This run uses the IHP SG13G2 PDK with a modified .lib file. The gates' delay, capacitance and power values were changed, so the results differ from those of the original IHP SG13G2. The other PDK files (.lef, .gds, wire RC) are unchanged.

===== config.mk =====
export PLATFORM = ihp-sg13g2
export DESIGN_NAME = fitness_eval_seq
export DESIGN_NICKNAME = d
export VERILOG_FILES = /design/src/rtl/fitness_eval_seq.sv
export SDC_FILE = /design/constraint.sdc
export NUM_CORES = 1
export LEC_CHECK = 0
export ABC_CLOCK_PERIOD_IN_PS = 3200
export BUFFER_PORTS_ARGS = -buffer_cell sg13g2_buf_2
export CAP_MARGIN = 10
export CORE_MARGIN = 18
export CORE_UTILIZATION = 59
export DETAILED_ROUTE_END_ITERATION = 8
export LIB_FILES = /design/modified/sg13g2_stdcell_typ_1p20V_25C.lib
export PLACE_DENSITY = 0.86
export SLEW_MARGIN = 20
export SYNTH_ARGS = -nofsm -noshare
export SYNTH_HDL_FRONTEND = slang
export SYNTH_SLANG_ARGS = --single-unit

===== constraint.sdc =====
create_clock -name clk_i -period 3.2 [get_ports clk_i]
set_input_delay 0 -clock clk_i [delete_from_list [all_inputs] [get_ports clk_i]]
set_output_delay 0 -clock clk_i [all_outputs]
set_load 0.02 [all_outputs]

===== src/rtl/fitness_eval_seq.sv =====
// Sequential lattice fitness evaluator: one site per cycle, adding the site's self
// energy plus its right-neighbour interaction, saturating at the FIT_WIDTH maximum.
module fitness_eval_seq #(
  parameter int NUM_PARTICLE_TYPE = 3,
  parameter int DATA_WIDTH        = 4,
  parameter int TYPE_WIDTH        = 2,
  parameter int LATTICE_LENGTH    = 11,
  parameter int FIT_WIDTH         = 10,
  parameter int WRAP_EN           = 0
) (
  input  logic                                             clk_i,
  input  logic                                             rst_n,
  input  logic [NUM_PARTICLE_TYPE*DATA_WIDTH-1:0]          self_energy_vec_i,
  input  logic [NUM_PARTICLE_TYPE*NUM_PARTICLE_TYPE*DATA_WIDTH-1:0] interact_matrix_i,
  input  logic [LATTICE_LENGTH*TYPE_WIDTH-1:0]             individual_vec_i,
  input  logic                                             in_valid_i,
  output logic                                             in_ready_o,
  output logic                                             out_valid_o,
  input  logic                                             out_ready_i,
  output logic [FIT_WIDTH-1:0]                             self_fit_o,
  output logic                                             overflow_o,
  output logic                                             type_err_o
);

  // state | meaning
  // IDLE  | waiting for a job, in_ready_o high
  // ACC   | accumulating one lattice site per cycle
  // DONE  | result valid, waiting for out_ready_i
  typedef enum logic [1:0] {IDLE, ACC, DONE} state_t;

  localparam int SW = ((FIT_WIDTH > DATA_WIDTH) ? FIT_WIDTH : DATA_WIDTH) + 2;
  localparam int IW = $clog2(LATTICE_LENGTH);
  localparam logic [SW-1:0] SAT = {{(SW-FIT_WIDTH){1'b0}}, {FIT_WIDTH{1'b1}}};

  state_t state, state_nxt;

  logic [NUM_PARTICLE_TYPE*DATA_WIDTH-1:0]                   self_q;
  logic [NUM_PARTICLE_TYPE*NUM_PARTICLE_TYPE*DATA_WIDTH-1:0] j_q;
  logic [LATTICE_LENGTH*TYPE_WIDTH-1:0]                      ind_q;
  logic [IW-1:0]                                             idx;

  logic                  accept, last;
  logic [TYPE_WIDTH-1:0] t_cur, t_nbr;
  logic                  cur_ok, nbr_ok, has_pair;
  logic [DATA_WIDTH-1:0] self_term, pair_term;
  logic [SW-1:0]         sum;
  int                    nbr_i;

  assign in_ready_o  = (state == IDLE);
  assign out_valid_o = (state == DONE);
  assign accept      = in_valid_i & in_ready_o;
  assign last        = (idx == IW'(LATTICE_LENGTH-1));

  always_ff @(posedge clk_i or negedge rst_n) begin
    if (!rst_n) state <= IDLE;
    else        state <= state_nxt;
  end

  always_comb begin
    state_nxt = state;
    case (state)
      IDLE:    if (accept) state_nxt = ACC;
      ACC:     if (last) state_nxt = DONE;
      DONE:    if (out_ready_i) state_nxt = IDLE;
      default: state_nxt = IDLE;
    endcase
  end

  // Out-of-range types contribute nothing to either their self or pair terms.
  always_comb begin
    nbr_i     = last ? 0 : int'(idx) + 1;
    t_cur     = ind_q[int'(idx)*TYPE_WIDTH +: TYPE_WIDTH];
    t_nbr     = ind_q[nbr_i*TYPE_WIDTH +: TYPE_WIDTH];
    cur_ok    = int'(t_cur) < NUM_PARTICLE_TYPE;
    nbr_ok    = int'(t_nbr) < NUM_PARTICLE_TYPE;
    has_pair  = !last || (WRAP_EN != 0);
    self_term = '0;
    pair_term = '0;
    if (cur_ok)
      self_term = self_q[int'(t_cur)*DATA_WIDTH +: DATA_WIDTH];
    if (has_pair && cur_ok && nbr_ok)
      pair_term = j_q[(int'(t_cur)*NUM_PARTICLE_TYPE + int'(t_nbr))*DATA_WIDTH +: DATA_WIDTH];
    sum = SW'(self_fit_o) + SW'(self_term) + SW'(pair_term);
  end

  always_ff @(posedge clk_i or negedge rst_n) begin
    if (!rst_n) begin
      self_q     <= '0;
      j_q        <= '0;
      ind_q      <= '0;
      idx        <= '0;
      self_fit_o <= '0;
      overflow_o <= 1'b0;
      type_err_o <= 1'b0;
    end else if (accept) begin
      self_q     <= self_energy_vec_i;
      j_q        <= interact_matrix_i;
      ind_q      <= individual_vec_i;
      idx        <= '0;
      self_fit_o <= '0;
      overflow_o <= 1'b0;
      type_err_o <= 1'b0;
    end else if (state == ACC) begin
      if (sum > SAT) begin
        self_fit_o <= {FIT_WIDTH{1'b1}};
        overflow_o <= 1'b1;
      end else begin
        self_fit_o <= sum[FIT_WIDTH-1:0];
      end
      if (!cur_ok) type_err_o <= 1'b1;
      if (!last)   idx <= idx + IW'(1);
    end
  end

endmodule


===== ihp-sg13g2_excerpts/config.mk =====
# Excerpt of ihp-sg13g2/config.mk
# The design's config.mk overrides what is set with ?=.
export DONT_USE_CELLS += \
sg13g2_lgcp_1 \
sg13g2_sighold \
sg13g2_slgcp_1 \
sg13g2_dfrbp_2
export IO_PLACER_V ?= Metal2
export IO_PLACER_H ?= Metal3
export CORE_MARGIN ?= 17.5
export PLACE_DENSITY ?= 0.65
export MIN_ROUTING_LAYER    ?= Metal2
export MAX_ROUTING_LAYER    ?= Metal5

===== ihp-sg13g2_excerpts/tech.lef =====
# Excerpt of ihp-sg13g2/lef/sg13g2_tech.lef
LAYER Metal2
  TYPE ROUTING ;
  DIRECTION VERTICAL ;
  PITCH 0.48 ;
  WIDTH 0.20 ;
END Metal2
LAYER Metal3
  TYPE ROUTING ;
  DIRECTION HORIZONTAL ;
  PITCH 0.42 ;
  WIDTH 0.20 ;
END Metal3
LAYER Metal4
  TYPE ROUTING ;
  DIRECTION VERTICAL ;
  PITCH 0.48 ;
  WIDTH 0.20 ;
END Metal4
LAYER Metal5
  TYPE ROUTING ;
  DIRECTION HORIZONTAL ;
  PITCH 0.42 ;
  WIDTH 0.20 ;
END Metal5
# Excerpt of ihp-sg13g2/lef/sg13g2_stdcell.lef
SITE CoreSite
  CLASS CORE ;
  SIZE 0.48 BY 3.78 ;
END CoreSite

===== ihp-sg13g2_excerpts/setRC.tcl =====
# Excerpt of ihp-sg13g2/setRC.tcl
# kohm/um and pF/um, for estimates until the routed wires are extracted.
set_layer_rc -layer Metal2 -resistance 2.53519E-03 -capacitance 1.69121E-04
set_layer_rc -layer Metal3 -resistance 1.54329E-03 -capacitance 1.82832E-04
set_layer_rc -layer Metal4 -resistance 6.31424E-04 -capacitance 1.66454E-04
set_layer_rc -layer Metal5 -resistance 6.84051E-04 -capacitance 8.57431E-05
set_wire_rc -signal -resistance 2.07259E-03 -capacitance 1.73072E-04
set_wire_rc -clock -resistance 2.48603E-03 -capacitance 1.44812E-04

===== ihp-sg13g2_excerpts/modified/cells.lib =====
/* modified .lib: these are not the original PDK's values */
/* Excerpt of the modified library that the flow read. Cells: for some kinds of gate, the type with
   the most total area after synthesis of the first run. It also covers part of the worst setup path
   after layout of the first run. Delay tables are given for some arcs of that path, cut to the rows
   and columns near its slews and loads. Of an arc's conditions, only those that set its delay on
   the path are kept. The other tables are samples, cut to their first index points. Everything else
   is left out. */
/* /design/modified/sg13g2_stdcell_typ_1p20V_25C.lib (modified) */
library (sg13g2_stdcell_typ_1p20V_25C) {
  delay_model : table_lookup;
  capacitive_load_unit (1,pf);
  leakage_power_unit : "1pW";
  time_unit : "1ns";
  voltage_unit : "1V";
  nom_voltage : 1.2;
  power_lut_template (POWER_7x7ds1) {
    variable_1 : input_transition_time;
    variable_2 : total_output_net_capacitance;
  }
  lu_table_template (TIMING_DELAY_7x7ds1) {
    variable_1 : input_net_transition;
    variable_2 : total_output_net_capacitance;
  }
  power_lut_template (passive_POWER_7x1ds1) {
    variable_1 : input_transition_time;
  }
  cell (sg13g2_a21oi_1) {
    area : 9.072;
    cell_leakage_power : 271.31;
    pin (Y) {
      direction : "output";
      function : "!((A1*A2)+B1)";
      max_capacitance : 0.3;
    }
    pin (A1) {
      direction : "input";
      capacitance : 0.00434004;
    }
    pin (A2) {
      direction : "input";
      capacitance : 0.00439127;
    }
    pin (B1) {
      direction : "input";
      capacitance : 0.00414474;
    }
  }
  cell (sg13g2_a22oi_1) {
    area : 10.8486;
    pin (Y) {
      direction : "output";
      function : "!((A1*A2)+(B1*B2))";
      max_capacitance : 0.3;
      timing () {
        related_pin : "A2";
        timing_sense : negative_unate;
        timing_type : combinational;
        when : "(A1 * B1)";
        cell_rise (TIMING_DELAY_7x7ds1) {
          index_1 ("0.0186, 0.0966");
          index_2 ("0.001, 0.0234");
          values ( \
            "0.0540244, 0.16911", \
            "0.0804647, 0.198837" \
          );
        }
      }
    }
    pin (A1) {
      direction : "input";
      capacitance : 0.0044692;
    }
    pin (A2) {
      direction : "input";
      capacitance : 0.00445779;
    }
    pin (B1) {
      direction : "input";
      capacitance : 0.00437453;
    }
    pin (B2) {
      direction : "input";
      capacitance : 0.00434216;
    }
  }
  cell (sg13g2_and3_1) {
    area : 12.7008;
    cell_leakage_power : 346.122;
    pin (X) {
      direction : "output";
      function : "(A*B*C)";
      max_capacitance : 0.3;
    }
    pin (A) {
      direction : "input";
      capacitance : 0.00360072;
    }
    pin (B) {
      direction : "input";
      capacitance : 0.00357046;
    }
    pin (C) {
      direction : "input";
      capacitance : 0.00358192;
    }
  }
  cell (sg13g2_and4_1) {
    area : 14.5152;
    pin (X) {
      direction : "output";
      function : "(A*B*C*D)";
      max_capacitance : 0.3;
      timing () {
        related_pin : "C";
        timing_sense : positive_unate;
        timing_type : combinational;
        cell_fall (TIMING_DELAY_7x7ds1) {
          index_1 ("0.0186, 0.0966");
          index_2 ("0.001, 0.0234");
          values ( \
            "0.0518208, 0.0934353", \
            "0.0793219, 0.121483" \
          );
        }
      }
    }
    pin (A) {
      direction : "input";
      capacitance : 0.00336507;
    }
    pin (B) {
      direction : "input";
      capacitance : 0.00354402;
    }
    pin (C) {
      direction : "input";
      capacitance : 0.00353749;
    }
    pin (D) {
      direction : "input";
      capacitance : 0.00354879;
    }
  }
  cell (sg13g2_buf_1) {
    area : 7.2576;
    pin (X) {
      direction : "output";
      function : "A";
      max_capacitance : 0.3;
      timing () {
        related_pin : "A";
        timing_sense : positive_unate;
        timing_type : combinational;
        cell_rise (TIMING_DELAY_7x7ds1) {
          index_1 ("0.0186, 0.0966, 0.174, 0.3294");
          index_2 ("0.0234, 0.039, 0.0648");
          values ( \
            "0.0910989, 0.125524, 0.182347", \
            "0.11789, 0.152371, 0.209105", \
            "0.134915, 0.169331, 0.22616", \
            "0.160136, 0.194487, 0.25106" \
          );
        }
      }
    }
    pin (A) {
      direction : "input";
      capacitance : 0.00215022;
    }
  }
  cell (sg13g2_buf_8) {
    area : 23.5872;
    cell_leakage_power : 886.643;
    pin (X) {
      direction : "output";
      function : "A";
      max_capacitance : 2.4;
    }
    pin (A) {
      direction : "input";
      capacitance : 0.00813749;
    }
  }
  cell (sg13g2_dfrbpq_1) {
    area : 48.9888;
    cell_leakage_power : 622.83;
    pin (Q) {
      direction : "output";
      function : "IQ";
      max_capacitance : 0.3;
      timing () {
        related_pin : "CLK";
        timing_sense : non_unate;
        timing_type : rising_edge;
        cell_rise (TIMING_DELAY_7x7ds1) {
          index_1 ("0.0186, 0.0966");
          index_2 ("0.001, 0.0234");
          values ( \
            "0.109418, 0.155089", \
            "0.135718, 0.181791" \
          );
        }
      }
    }
    pin (CLK) {
      direction : "input";
      capacitance : 0.0034621;
      internal_power () {
        rise_power (passive_POWER_7x1ds1) {
          index_1 ("0.0186, 0.0966, 0.174");
          values ( \
            "0.0115991, 0.0111935, 0.0112212" \
          );
        }
      }
    }
    pin (D) {
      direction : "input";
      capacitance : 0.00177452;
    }
    pin (RESET_B) {
      direction : "input";
      capacitance : 0.00635832;
    }
    ff (IQ,IQN) {
      clear : "RESET_B'";
      clocked_on : "CLK";
      next_state : "D";
    }
  }
  cell (sg13g2_inv_1) {
    area : 5.4432;
    cell_leakage_power : 81.2741;
    pin (Y) {
      direction : "output";
      function : "!(A)";
      max_capacitance : 0.3;
      timing () {
        related_pin : "A";
        timing_sense : negative_unate;
        timing_type : combinational;
        cell_rise (TIMING_DELAY_7x7ds1) {
          index_1 ("0.0186, 0.0966, 0.174");
          index_2 ("0.001, 0.0234");
          values ( \
            "0.0203591, 0.0840479", \
            "0.0394351, 0.126105", \
            "0.0489647, 0.15942" \
          );
        }
      }
    }
    pin (A) {
      direction : "input";
      capacitance : 0.00361299;
    }
  }
  cell (sg13g2_mux2_1) {
    area : 18.144;
    cell_leakage_power : 344.875;
    pin (X) {
      direction : "output";
      function : "(!S*A0)+(S*A1)";
      max_capacitance : 0.3;
      timing () {
        related_pin : "S";
        timing_sense : negative_unate;
        timing_type : combinational;
        when : "(A0 * !A1)";
        cell_fall (TIMING_DELAY_7x7ds1) {
          index_1 ("0.174, 0.3294");
          index_2 ("0.001, 0.0234");
          values ( \
            "0.197131, 0.264336", \
            "0.228258, 0.295558" \
          );
        }
      }
      internal_power () {
        related_pin : "S";
        rise_power (POWER_7x7ds1) {
          index_1 ("0.0186, 0.0966");
          index_2 ("0.001, 0.0234");
          values ( \
            "0.00753372, 0.00784962", \
            "0.00745791, 0.00775779" \
          );
        }
      }
    }
    pin (A0) {
      direction : "input";
      capacitance : 0.00305861;
    }
    pin (A1) {
      direction : "input";
      capacitance : 0.00317307;
    }
    pin (S) {
      direction : "input";
      capacitance : 0.00555534;
    }
  }
  cell (sg13g2_nand2_1) {
    area : 7.2576;
    cell_leakage_power : 92.62;
    pin (Y) {
      direction : "output";
      function : "!(A*B)";
      max_capacitance : 0.3;
    }
    pin (A) {
      direction : "input";
      capacitance : 0.00305909;
    }
    pin (B) {
      direction : "input";
      capacitance : 0.00315681;
    }
  }
  cell (sg13g2_nand3_1) {
    area : 9.072;
    pin (Y) {
      direction : "output";
      function : "!(A*B*C)";
      max_capacitance : 0.3;
      timing () {
        related_pin : "C";
        timing_sense : negative_unate;
        timing_type : combinational;
        cell_fall (TIMING_DELAY_7x7ds1) {
          index_1 ("0.0186, 0.0966, 0.174");
          index_2 ("0.001, 0.0234, 0.039");
          values ( \
            "0.0462924, 0.155936, 0.231209", \
            "0.0671432, 0.181248, 0.256925", \
            "0.0809101, 0.202648, 0.279322" \
          );
        }
      }
    }
    pin (A) {
      direction : "input";
      capacitance : 0.00305256;
    }
    pin (B) {
      direction : "input";
      capacitance : 0.00319006;
    }
    pin (C) {
      direction : "input";
      capacitance : 0.00315792;
    }
  }
  cell (sg13g2_nor2_1) {
    area : 7.2576;
    cell_leakage_power : 123.556;
    pin (Y) {
      direction : "output";
      function : "!(A+B)";
      max_capacitance : 0.3;
      timing () {
        related_pin : "B";
        timing_sense : negative_unate;
        timing_type : combinational;
        cell_fall (TIMING_DELAY_7x7ds1) {
          index_1 ("0.0186, 0.0966, 0.174, 0.3294");
          index_2 ("0.001, 0.0234");
          values ( \
            "0.0133826, 0.0449818", \
            "0.0263499, 0.0730664", \
            "0.0332716, 0.0940358", \
            "0.0420102, 0.125391" \
          );
        }
      }
    }
    pin (A) {
      direction : "input";
      capacitance : 0.00316231;
    }
    pin (B) {
      direction : "input";
      capacitance : 0.00303582;
    }
  }
  cell (sg13g2_o21ai_1) {
    area : 9.072;
    cell_leakage_power : 155.767;
    pin (Y) {
      direction : "output";
      function : "!((A1+A2)*B1)";
      max_capacitance : 0.3;
      timing () {
        related_pin : "A1";
        timing_sense : negative_unate;
        timing_type : combinational;
        cell_fall (TIMING_DELAY_7x7ds1) {
          index_1 ("0.0966, 0.174, 0.3294, 0.6408");
          index_2 ("0.001, 0.0234");
          values ( \
            "0.0614982, 0.148306", \
            "0.0755042, 0.17329", \
            "0.0936348, 0.213821", \
            "0.115577, 0.275905" \
          );
        }
      }
      internal_power () {
        related_pin : "B1";
        rise_power (POWER_7x7ds1) {
          index_1 ("0.0186, 0.0966, 0.174");
          index_2 ("0.001, 0.0234");
          values ( \
            "0.00136365, 0.00177718", \
            "0.00124016, 0.00158713", \
            "0.00135955, 0.00147065" \
          );
        }
      }
    }
    pin (A1) {
      direction : "input";
      capacitance : 0.003911;
    }
    pin (A2) {
      direction : "input";
      capacitance : 0.0038751;
    }
    pin (B1) {
      direction : "input";
      capacitance : 0.00372317;
    }
  }
  cell (sg13g2_or3_1) {
    area : 12.7008;
    pin (X) {
      direction : "output";
      function : "(A+B+C)";
      max_capacitance : 0.3;
      timing () {
        related_pin : "C";
        timing_sense : positive_unate;
        timing_type : combinational;
        cell_fall (TIMING_DELAY_7x7ds1) {
          index_1 ("0.0186, 0.0966");
          index_2 ("0.001, 0.0234, 0.039");
          values ( \
            "0.0991232, 0.164877, 0.198676", \
            "0.124348, 0.190675, 0.224207" \
          );
        }
      }
    }
    pin (A) {
      direction : "input";
      capacitance : 0.00290554;
    }
    pin (B) {
      direction : "input";
      capacitance : 0.00283095;
    }
    pin (C) {
      direction : "input";
      capacitance : 0.00269145;
    }
  }
  cell (sg13g2_or4_1) {
    area : 14.5152;
    cell_leakage_power : 300.344;
    pin (X) {
      direction : "output";
      function : "(A+B+C+D)";
      max_capacitance : 0.3;
    }
    pin (A) {
      direction : "input";
      capacitance : 0.00289839;
    }
    pin (B) {
      direction : "input";
      capacitance : 0.00279681;
    }
    pin (C) {
      direction : "input";
      capacitance : 0.00276012;
    }
    pin (D) {
      direction : "input";
      capacitance : 0.00266816;
    }
  }
  cell (sg13g2_xnor2_1) {
    area : 14.5152;
    cell_leakage_power : 471.336;
    pin (Y) {
      direction : "output";
      function : "!(A^B)";
      max_capacitance : 0.3;
      timing () {
        related_pin : "A";
        timing_sense : non_unate;
        timing_type : combinational;
        cell_rise (TIMING_DELAY_7x7ds1) {
          index_1 ("0.0186, 0.0966, 0.174");
          index_2 ("0.001, 0.0234");
          values ( \
            "0.0304618, 0.104392", \
            "0.0458852, 0.122406", \
            "0.0554664, 0.137966" \
          );
        }
      }
    }
    pin (A) {
      direction : "input";
      capacitance : 0.00618397;
    }
    pin (B) {
      direction : "input";
      capacitance : 0.00559714;
    }
  }
}

Results with the modified .lib:
# --- Cells and area after synthesis of the first run, for the excerpt's cell types ---
synth_cells_by_type:
  columns: ["lib_cell", "n", "area_um2"]
  rows:
  - ["dfrbpq_1", 88, 4311.0]
  - ["mux2_1", 88, 1596.7]
  - ["o21ai_1", 56, 508.0]
  - ["a21oi_1", 39, 353.8]
  - ["buf_8", 15, 353.8]
  - ["nand2_1", 40, 290.3]
  - ["nand3_1", 25, 226.8]
  - ["and3_1", 13, 165.1]
  - ["nor2_1", 22, 159.7]
  - ["xnor2_1", 10, 145.2]
  - ["a22oi_1", 13, 141.0]
  - ["inv_1", 24, 130.6]
  - ["buf_1", 14, 101.6]
  - ["or4_1", 7, 101.6]
  - ["or3_1", 7, 88.9]
  - ["and4_1", 6, 87.1]
  - ["types not in the excerpt (27)", 178, 2242.6]
  - ["all cells", 645, 11003.8]

# --- Slew, load and delay along the final worst setup path of the first run ---
# Loads are pin plus wire capacitance. Wire resistance can move a delay away from a plain table lookup.
layout_path_start:
  path_type: "register -> register"
  launch_clk_at_ns: 0.2535
layout_arcs:
  columns: ["lib_cell", "arc", "edge_in_out", "wire_delay_in_ns", "in_slew_ns", "fanout", "load_pF", "arc_delay_ns", "t_out_ns"]
  rows:
  - ["dfrbpq_1", "CLK->Q", "rise->rise", 0.0000, 0.0268, 5, 0.0206, 0.1520, 0.4055]
  - ["buf_1", "A->X", "rise->rise", 0.0001, 0.0635, 8, 0.0531, 0.1713, 0.5769]
  - ["mux2_1", "S->X", "rise->fall", 0.0008, 0.1744, 2, 0.0099, 0.2238, 0.8016]
  - ["mux4_1", "A3->X", "fall->fall", 0.0001, 0.0544, 2, 0.0131, 0.2338, 1.0355]
  - ["a22oi_1", "A2->Y", "fall->rise", 0.0002, 0.0706, 4, 0.0167, 0.1535, 1.1892]
  - ["buf_1", "A->X", "rise->rise", 0.0003, 0.1526, 7, 0.0335, 0.1522, 1.3417]
  - ["buf_1", "A->X", "rise->rise", 0.0004, 0.1126, 8, 0.0491, 0.1774, 1.5194]
  - ["nand3_1", "C->Y", "rise->fall", 0.0009, 0.1618, 1, 0.0066, 0.1090, 1.6293]
  - ["or3_1", "C->X", "fall->fall", 0.0001, 0.0693, 2, 0.0102, 0.1427, 1.7721]
  - ["and4_1", "C->X", "fall->fall", 0.0001, 0.0482, 1, 0.0070, 0.0734, 1.8456]
  - ["a221oi_1", "B2->Y", "fall->rise", 0.0001, 0.0262, 1, 0.0055, 0.1325, 1.9783]
  - ["nor2_1", "B->Y", "rise->fall", 0.0001, 0.1192, 1, 0.0049, 0.0372, 2.0156]
  - ["a21o_1", "A2->X", "fall->fall", 0.0000, 0.0244, 4, 0.0230, 0.1460, 2.1616]
  - ["a221oi_1", "B2->Y", "fall->rise", 0.0005, 0.0748, 3, 0.0150, 0.2232, 2.3853]
  - ["o21ai_1", "A1->Y", "rise->fall", 0.0002, 0.2163, 2, 0.0103, 0.1236, 2.5091]
  - ["a21oi_1", "A1->Y", "fall->rise", 0.0000, 0.0817, 2, 0.0093, 0.1043, 2.6135]
  - ["o21ai_1", "B1->Y", "rise->fall", 0.0000, 0.0907, 3, 0.0239, 0.1374, 2.7509]
  - ["a21oi_2", "A1->Y", "fall->rise", 0.0005, 0.1323, 5, 0.0329, 0.1561, 2.9075]
  - ["mux2_2", "S->X", "rise->fall", 0.0005, 0.1428, 1, 0.0024, 0.2126, 3.1207]
layout_path_end:
  arrival_ns: 3.1207
  required_time_ns: 3.3741
  slack_ns: 0.2534

Results with the modified .lib:
==> results.tsv, run 1 <==
metric	value	unit
post-cts-setup-buffer-count	0	
die_height	173	um
setup_viol	0	
grt_first_pass_wirelength	37500	um
antenna_left	0	
critPathKind	flop to flop	
rows	35	
setup_tns	0	ns
grt_pass1_vias	5746	
cp-end-kind	flop	
violations	fanout limit	
die_w	173	um
hold_end	self_fit_o[8]	
ys_ff_latch	88	
avgViaCountPerCell	6.79	
area_growth	19.3	%
outcome	complete, but fails checks	
drv_cap	0	
period_share	92.1	%
tap_cells	0	
r2r_start	idx[2]	
grt_max_degree	17	
max_slew_margin	87.1	%
hold_path_depth	3	
clk_pin_slew	0.03	ns
crit_required	3.37	ns
hp-start	in_valid_i	
drtIter0Drc	415	
clock_skew	0.00460	ns
vias	5772	
n_antenna_cell	0	
die-area	29800	um^2
drt-total-wl	23500	um
hold_path.class	input port to flop	
cp.arrival	3.12	ns
antenna_found_initial	0	
wire_per_inst	27.7	um
grt_usage	10.9	%
synthesis.nets	719	
fanout_violations	1	
ys_warn_count	1	
finalMaxSlewViolations	0	
tightest_slew	0.322	ns
max_freq	339	MHz
cts-root-buf	buf_4	
netlist_area	11000	um^2
critical_path.max_fanout	8	
cts_tree	built	
drc	0	
avgSynthCellArea	17.1	um^2
nNetsFinal	918	
synth.distinct_cells	43	
cts_sinks	88	
rsz0062_at_grt	false	
ctsHtreeMaxLevel	4	
worst_r2r_endpoint	self_fit_o[6]	
numCtsBuffers	17	
dp_hpwl	18000	um
drive_gt1_share	15.5	%
port_buffers	87	
final.min_clock_period	2.95	ns
core_region_area	18000	um^2
nFillCells	791	
grt_overflow	0	
insertion_delay	0.26	ns
start_util	61.0	%
mostFrequentLayoutCells	buf_2 (91), mux2_1 (88), dfrbpq_1 (88)	
drt_pass1_iterations	5	
reg2reg_depth	18	
ys_seq_area_share	39.2	%
final_hold_viol_count	0	
synthCells	645	
cts_buffer_depth	2	
r2r_setup_slack	0.25	ns
worstSetupStartpointType	flop	
layout_commonest_cell	buf_2	
gp_congestion	0.517	
pin_count	88	
## cell families (layout without fill, tap and decap cells)
kind of cell	count (synthesis)	after routing	share of synthesized area (%)
and+or+nand+nor	232	232	20.7
xor gates and xnor gates	13	13	1.71
muxes	96	96	16.5
DFF	88	88	39.2
buffers and inverters	72	277	8.44
AOI/OAI and AO/OA	144	144	13.5
## critical path, stage by stage (launching register included)
cell and delay, ns:
dfrbpq_1 0.15, buf_1 0.17, mux2_1 0.22, mux4_1 0.23, a22oi_1 0.15, buf_1 0.15
buf_1 0.18, nand3_1 0.11, or3_1 0.14, and4_1 0.07, a221oi_1 0.13, nor2_1 0.04
a21o_1 0.15, a221oi_1 0.22, o21ai_1 0.12, a21oi_1 0.10, o21ai_1 0.14, a21oi_2 0.16
mux2_2 0.21
## area by class of cell
cell class,instances,area [um^2],share of cell area (%)
sequential,88,4310,32.8
clock inverter,8,43.5,0.332
clock buffer,17,392,2.99
timing repair buffer,227,2470,18.9
multi-input combinational,485,5760,43.9
inverter,25,138,1.05
## registers in the layout (all words and copies together) (netlist names)
signal	cells
idx	4
ind_q	22
j_q	36
overflow_o	1
self_fit_o	10
self_q	12
state	2
type_err_o	1
## synth_stat cells, drive strengths merged
master,number,share of area [%]
inv,25,1.3
or2,11,0.96
nand2,42,2.8
nor4,11,1.3
nor2b,12,0.99
and2,19,1.6
buf,47,7.2
nand3b,8,0.92
nand2b,19,1.7
a221oi,15,2.0
a22oi,13,1.3
a21o,19,2.2
or4,7,0.92
and4,8,1.1
dfrbpq,88,39
a21oi,41,3.5
and3,13,1.5
xor2,3,0.40
o21ai,56,4.6
mux2,93,15
nand4,8,0.79
nor2,24,1.6
nor3,17,1.5
mux4,3,1.0
nand3,25,2.1
or3,8,0.94
xnor2,10,1.3
## per-layer routing
| layer | global-route usage (%) | wire length [um] |
|---|---|---|
| Metal5 | 0 | 50 |
| Metal3 | 16.3 | 9890 |
| Metal4 | 0.397 | 1400 |
| Metal2 | 28.2 | 12200 |
## repair_timing
action | CTS | global route
endpoints found under the hold margin | 77 | 0
endpoints found under the setup margin | 0 | 0
gates resized for setup | 0 | 0
hold buffers | 73 | 0
## how the worst max path moves through the flow
stage               slack, ns            end   start
global route             0.02  self_fit_o[8]  idx[2]
floorplan                0.88  self_fit_o[6]  idx[1]
global placement         0.44  self_fit_o[6]  idx[2]
finish                   0.25  self_fit_o[6]  idx[2]
detailed placement       0.33  self_fit_o[6]  idx[2]
CTS                      0.30  self_fit_o[6]  idx[2]
## per-stage QoR
stage / utilization (%) / cell area [um^2] / setup WS [ns] / std cells / hold slack (ns)
after global placement: 63.7 / 11500 / 0.440 / 752 / 0.149
after detailed placement: 63.7 / 11500 / 0.326 / 752 / 0.152
final: 72.8 / 13100 / 0.253 / 850 / 0.180
after CTS: 72.8 / 13100 / 0.299 / 850 / 0.167
after global routing: 72.8 / 13100 / 0.0162 / 850 / 0.171
after floorplan: - / 11000 / 0.882 / 645 / 0.0657
Power of run 1 is left out: the tool's default activity adds up to more than one toggle a clock period on the data nets, which glitch-free logic cannot reach.
==> inputs of run 2 (changes only) <==
--- a/config.mk
+++ b/config.mk
@@ -5,14 +5,14 @@
 export SDC_FILE = /design/constraint.sdc
 export NUM_CORES = 1
 export LEC_CHECK = 0
-export ABC_CLOCK_PERIOD_IN_PS = 3200
 export BUFFER_PORTS_ARGS = -buffer_cell sg13g2_buf_2
 export CAP_MARGIN = 10
 export CORE_MARGIN = 18
-export CORE_UTILIZATION = 59
+export CORE_UTILIZATION = 53
 export DETAILED_ROUTE_END_ITERATION = 8
 export LIB_FILES = /design/modified/sg13g2_stdcell_typ_1p20V_25C.lib
-export PLACE_DENSITY = 0.86
+export PLACE_DENSITY = 0.82
+export SKIP_CTS_REPAIR_TIMING = 1
 export SLEW_MARGIN = 20
 export SYNTH_ARGS = -nofsm -noshare
 export SYNTH_HDL_FRONTEND = slang
==> constraint.sdc (replaced) <==
create_clock -name clk_i -period 2.7 [get_ports clk_i]
set_input_delay 0 -clock clk_i [delete_from_list [all_inputs] [get_ports clk_i]]
set_output_delay 0 -clock clk_i [all_outputs]
set_load 0.02 [all_outputs]
Results with the modified .lib:
==> run 2 against run 1 <==
Net effect: hold slack gained 0.040 ns; flip-flop and latch count is the same; utilization down 2.4 points; count of clock-buffer cells in the layout did not move; critical path depth up 4; final area up 7.6%; critical endpoint is now self_fit_o[3]; critical path type unchanged; register-to-register slack lost 0.14 ns; worst setup slack worse by 0.14 ns; the run still ends with fanout limit unresolved; clock skew rose by 0.011 ns; first-iteration DRC count is 11% higher; maximum frequency is 14% higher.
==> results.tsv, run 2 (same netlist as run 1, synthesis figures left out) <==
metric	value	unit	change
gp_congestion	0.536		+3.6%
timing.final.ws_setup	0.109	ns	-0.145 ns
crit_family	compound AO/OA/AOI/OAI gates		
max_stage_delay	0.23	ns	about the same
die_height	180	um	+4.4%
path_cells	buf_4, buf_4, nand3b_1, o21ai_1, a22oi_1, buf_2, buf_2, buf_2, o21ai_1, a22oi_1, or4_1, a221oi_1, a221oi_1, buf_2, nand4_1, a21o_1, a22oi_1, a21oi_1, a21oi_2, buf_8, and2_2, or2_1		
nFillCells	863		+9.1%
die_w	180	um	+4.4%
hold_path_depth	3		unchanged
hp-start	individual_vec_i[1]		
area_growth	28.3	%	
wl_metal4	2220	um	+59%
setup_viol	0		unchanged
cts_buffer_depth	2		unchanged
numCtsBuffers	17		unchanged
mostFrequentLayoutCells	buf_2 (108), buf_1 (89), mux2_1 (88)		
nNetsFinal	973		+6.0%
largest_reg_flops	36		unchanged
clock_skew	0.0153	ns	+0.0107 ns
fanout_violations	1		unchanged
final.min_clock_period	2.59	ns	-0.355 ns
cp-end-kind	flop		
metal3_length	10700	um	+7.7%
finalNonFillerCells	905		+6.5%
grt_max_degree	17		unchanged
insertion_delay	0.23	ns	-0.03 ns
n_antenna_cell	0		unchanged
setup_tns	0	ns	unchanged
cts-root-buf	buf_8		
cpMostUsedCell	buf_2		
clk_pin_slew	0.02	ns	about the same
critical_path.max_fanout	7		-1
outcome	complete, but fails checks		
multiInputGateArea	5830	um^2	+1.1%
start_util	54.8	%	-6.2 points
tap_cells	0		unchanged
cp.buffers_inverters	7		+4
hold_end	ind_q[1]		
wire_per_inst	28.2	um	+2.0%
drt-total-wl	25600	um	+8.6%
worst_r2r_endpoint	self_fit_o[3]		
layout_commonest_cell	buf_2		
cts_sinks	88		unchanged
crit_required	2.83	ns	-0.54 ns
dp_hpwl	18400	um	+2.2%
core_region_area	20100	um^2	+11%
grt_overflow	0		unchanged
antenna_left	0		unchanged
max_freq	386	MHz	+14%
dp_cells	770		+2.4%
cp_slowest_cell	or4_1		
grt_pass1_vias	5631		-2.0%
drc	0		unchanged
r2r_start	idx[2]		
grt_usage	9.63	%	-1.3 points
reg2reg_depth	22		+4
grt_first_pass_wirelength	36800	um	-1.8%
antenna_found_initial	0		unchanged
critPathKind	flop to flop		
die-area	32400	um^2	+8.9%
drive_gt1_share	19.4	%	+3.9 points
drv_cap	0		unchanged
tightest_slew	0.308	ns	-0.0144 ns
period_share	96.0	%	+3.9 points
drt_pass1_iterations	5		unchanged
worstSetupStartpointType	flop		
finalMaxSlewViolations	0		unchanged
worst_hold_slack	0.220	ns	+0.0399 ns
dp_slack	0.0260	ns	-0.300 ns
ctsHtreeMaxLevel	4		unchanged
wl_metal2	12600	um	+3.0%
violations	fanout limit		
avgViaCountPerCell	6.68		-1.7%
r2r_setup_slack	0.11	ns	-0.14 ns
final_hold_viol_count	0		unchanged
pin_count	88		unchanged
vias	6043		+4.7%
port_buffers	87		unchanged
hold_path.class	input port to flop		
drtIter0Drc	462		+11%
reg_top3	j_q: 36 flops, ind_q: 22 flops, self_q: 12 flops		
cts_tree	built		
regArea	4310	um^2	about the same
cp.arrival	2.72	ns	-0.40 ns
largest-register	j_q		
max_slew_margin	87.7	%	+0.57 points
rows	37		+5.7%
## run 2: changes by cell type in the layout (fill, tap and decap cells not counted), sizes merged
| cell | previous run | this run |
|---|---|---|
| buf | 171 | 226 |
## run 2: per-stage QoR
stage | cell area (um^2) | util [%]
global placement | 11700 | 58.1
finish | 14100 | 70.3
detailed placement | 11700 | 58.1
floorplan | 11000 | -
CTS | 12500 | 62.1
global route | 14100 | 70.3
## run 2: area by class of cell
cell class | count | share of cell area, %
multi-input combinational | 485 | 41.3
sequential | 88 | 30.6
timing repair buffer | 282 | 21.5
clock buffer | 17 | 5.31
inverter | 25 | 1.02
clock inverter | 8 | 0.308
## run 2: worst max-delay path by stage
stage                       from       endpoint  slack, ns  cells past startpoint
after floorplan           idx[1]  self_fit_o[6]       0.38                     19
after global placement    idx[2]  self_fit_o[6]       0.14                     19
after detailed placement  idx[2]  self_fit_o[7]       0.03                     20
after CTS                 idx[2]  self_fit_o[6]      0.003                     19
after global routing      idx[1]  self_fit_o[7]      -0.09                     23
final                     idx[2]  self_fit_o[3]       0.11                     22
## run 2: routing by layer
| layer | vias up | global-route usage (%) | share of wire (%) |
|---|---|---|---|
| Metal1 | 2920 | - | - |
| Metal2 | 2766 | 23.8 | 49 |
| Metal3 | 341 | 15.1 | 42 |
| Metal4 | 16 | 0.782 | 8.7 |
| Metal5 | - | 0 | 0.49 |
## run 2: tightest hold or removal path, delay by kind of cell
| kind | cells | cell delay (ns) |
|---|---|---|
| buf+inv | 2 | 0.32 |
| mux | 1 | 0.08 |
Power of run 2 is left out for the same reason.
==> inputs of run 3 (changes only) <==
--- a/config.mk
+++ b/config.mk
@@ -12,6 +12,7 @@
 export DETAILED_ROUTE_END_ITERATION = 8
 export LIB_FILES = /design/modified/sg13g2_stdcell_typ_1p20V_25C.lib
 export PLACE_DENSITY = 0.82
+export SETUP_SLACK_MARGIN = 0.4
 export SKIP_CTS_REPAIR_TIMING = 1
 export SLEW_MARGIN = 20
 export SYNTH_ARGS = -nofsm -noshare
Results with the modified .lib:
==> run 3 against run 2 <==
Net effect: the run still ends with fanout limit unresolved; die area is the same; final area grew 1.2%; worst setup slack lost 0.0026 ns; maximum frequency shrank 0.10%; final cell count grew 1.3%; flip-flop and latch count is the same; largest cell class unchanged; sequential share of layout area shrank 0.36 points; non-clock buffer count grew 12; utilization grew 0.88 points; count of clock-buffer cells in the layout is the same; via count grew 3.0%.
==> results.tsv, run 3 (same netlist as run 1, synthesis figures left out) <==
metric	value	unit	change
outcome	complete, but fails checks		
violations	fanout limit		
hold_path.class	input port to asynchronous set/reset pin		
max_freq	385	MHz	-0.10%
drive_gt1_share	20.6	%	+1.2 points
rows	37		unchanged
clock_skew	0.00703	ns	-0.00824 ns
final_area	14300	um^2	+1.2%
antenna_left	0		unchanged
clk_pin_slew	0.02	ns	about the same
grt_usage	9.60	%	-0.027 points
rsz0062_at_grt	true		
cp-end-kind	flop		
worstSetupStartpointType	flop		
fanout_violations	1		unchanged
setup_viol	0		unchanged
reg2reg_depth	20		-9.1%
tightest_slew	0.221	ns	-0.0873 ns
cts_tree	built		
start_util	54.8	%	unchanged
r2r_setup_slack	0.11	ns	about the same
nNetsFinal	985		+1.2%
die-area	32400	um^2	unchanged
place_area	11600	um^2	-0.59%
reg_top3	j_q: 36 flops, ind_q: 22 flops, self_q: 12 flops		
avgViaCountPerCell	6.79		+1.7%
crit_required	2.84	ns	about the same
insertion_delay	0.22	ns	about the same
die_w	180	um	unchanged
grt_overflow	0		unchanged
n_antenna_cell	0		unchanged
grt_max_degree	17		unchanged
wire_per_inst	28.3	um	+0.38%
critPathKind	flop to flop		
cp.arrival	2.73	ns	about the same
tap_cells	0		unchanged
pin_count	88		unchanged
grt_first_pass_wirelength	36700	um	-0.23%
fin_util	71.2	%	+0.88 points
largest-register	j_q		
vias	6225		+3.0%
numCtsBuffers	17		unchanged
setup_tns	0	ns	unchanged
max_slew_margin	91.2	%	+3.5 points
area_growth	29.9	%	
dp_hpwl	18400	um	+0.16%
port_buffers	87		unchanged
worst_r2r_endpoint	self_fit_o[6]		
finalMaxSlewViolations	0		unchanged
die_height	180	um	unchanged
core_region_area	20100	um^2	unchanged
antenna_found_initial	0		unchanged
final_hold_viol_count	0		unchanged
ctsHtreeMaxLevel	4		unchanged
drtIter0Drc	601		+30%
layout_commonest_cell	buf_2		
drc	0		unchanged
r2r_start	idx[1]		
gp_congestion	0.540		+0.78%
period_share	96.1	%	+0.098 points
cts-root-buf	buf_8		
largest_reg_flops	36		unchanged
drv_cap	0		unchanged
drt_pass1_iterations	5		unchanged
mostFrequentLayoutCells	buf_2 (113), buf_1 (95), mux2_1 (87)		
critical_path.max_fanout	7		unchanged
worst_hold_slack	0.0918	ns	-0.128 ns
cts_sinks	88		unchanged
drt-total-wl	26000	um	+1.7%
final.min_clock_period	2.59	ns	+0.00265 ns
grt_pass1_vias	5598		-0.59%
cts_buffer_depth	2		unchanged
-- run 3: cell types whose count changed in the layout (fill, tap and decap cells not counted), moves of 2 or more --
cell / change
buf_1: +6
buf_2: +5
a21oi_1: -2
a21oi_2: +2
buf_8: +2
-- run 3: final cells by class --
class / instances / area (um^2)
clock inverters: 8 / 43.5
flip-flops and latches: 88 / 4320
repair buffers: 294 / 3190
fillers: 863 / 5780
inverters: 25 / 142
multi-input cells: 485 / 5860
clock buffers: 17 / 749
-- run 3: worst max path at each step --
stage                     slack (ns)            end  depth (start not counted)  startpoint
after floorplan                 0.41  self_fit_o[6]                         19      idx[1]
after global placement          0.09  self_fit_o[6]                         19      idx[2]
after detailed placement       -0.05  self_fit_o[6]                         19      idx[2]
after CTS                      -0.09  self_fit_o[6]                         19      idx[2]
after global routing           -0.02  self_fit_o[6]                         20      idx[1]
final                           0.11  self_fit_o[6]                         20      idx[1]
-- run 3: layer usage --
layer / GRT usage [%] / vias up / wire length (um)
Metal1: - / 2940 / -
Metal3: 15.0 / 400 / 10900
Metal4: 0.521 / 8 / 2300
Metal2: 24.0 / 2877 / 12800
Metal5: 0 / - / 17
-- run 3: through the flow --
step | cells | setup WS (ns)
6_report | 917 | 0.106
5_1_grt | 917 | -0.0198
4_1_cts | 787 | -0.0907
3_5_place_dp | 762 | -0.0489
3_3_place_gp | 762 | 0.0850
2_1_floorplan | 645 | 0.408
-- run 3: worst max-delay path, cell delays in order (launching register included) --
cell      delay, ns
dfrbpq_2       0.17
buf_8          0.08
xnor2_1        0.08
mux2_1         0.19
o21ai_1        0.07
a22oi_1        0.13
buf_4          0.11
buf_16         0.06
o21ai_1        0.15
a22oi_1        0.14
or4_1          0.24
o21ai_1        0.10
nor3_2         0.06
and3_1         0.08
or4_1          0.22
a221oi_1       0.14
o21ai_1        0.08
buf_2          0.08
a21oi_2        0.07
buf_8          0.08
mux2_2         0.17
Power of run 3 is left out for the same reason.
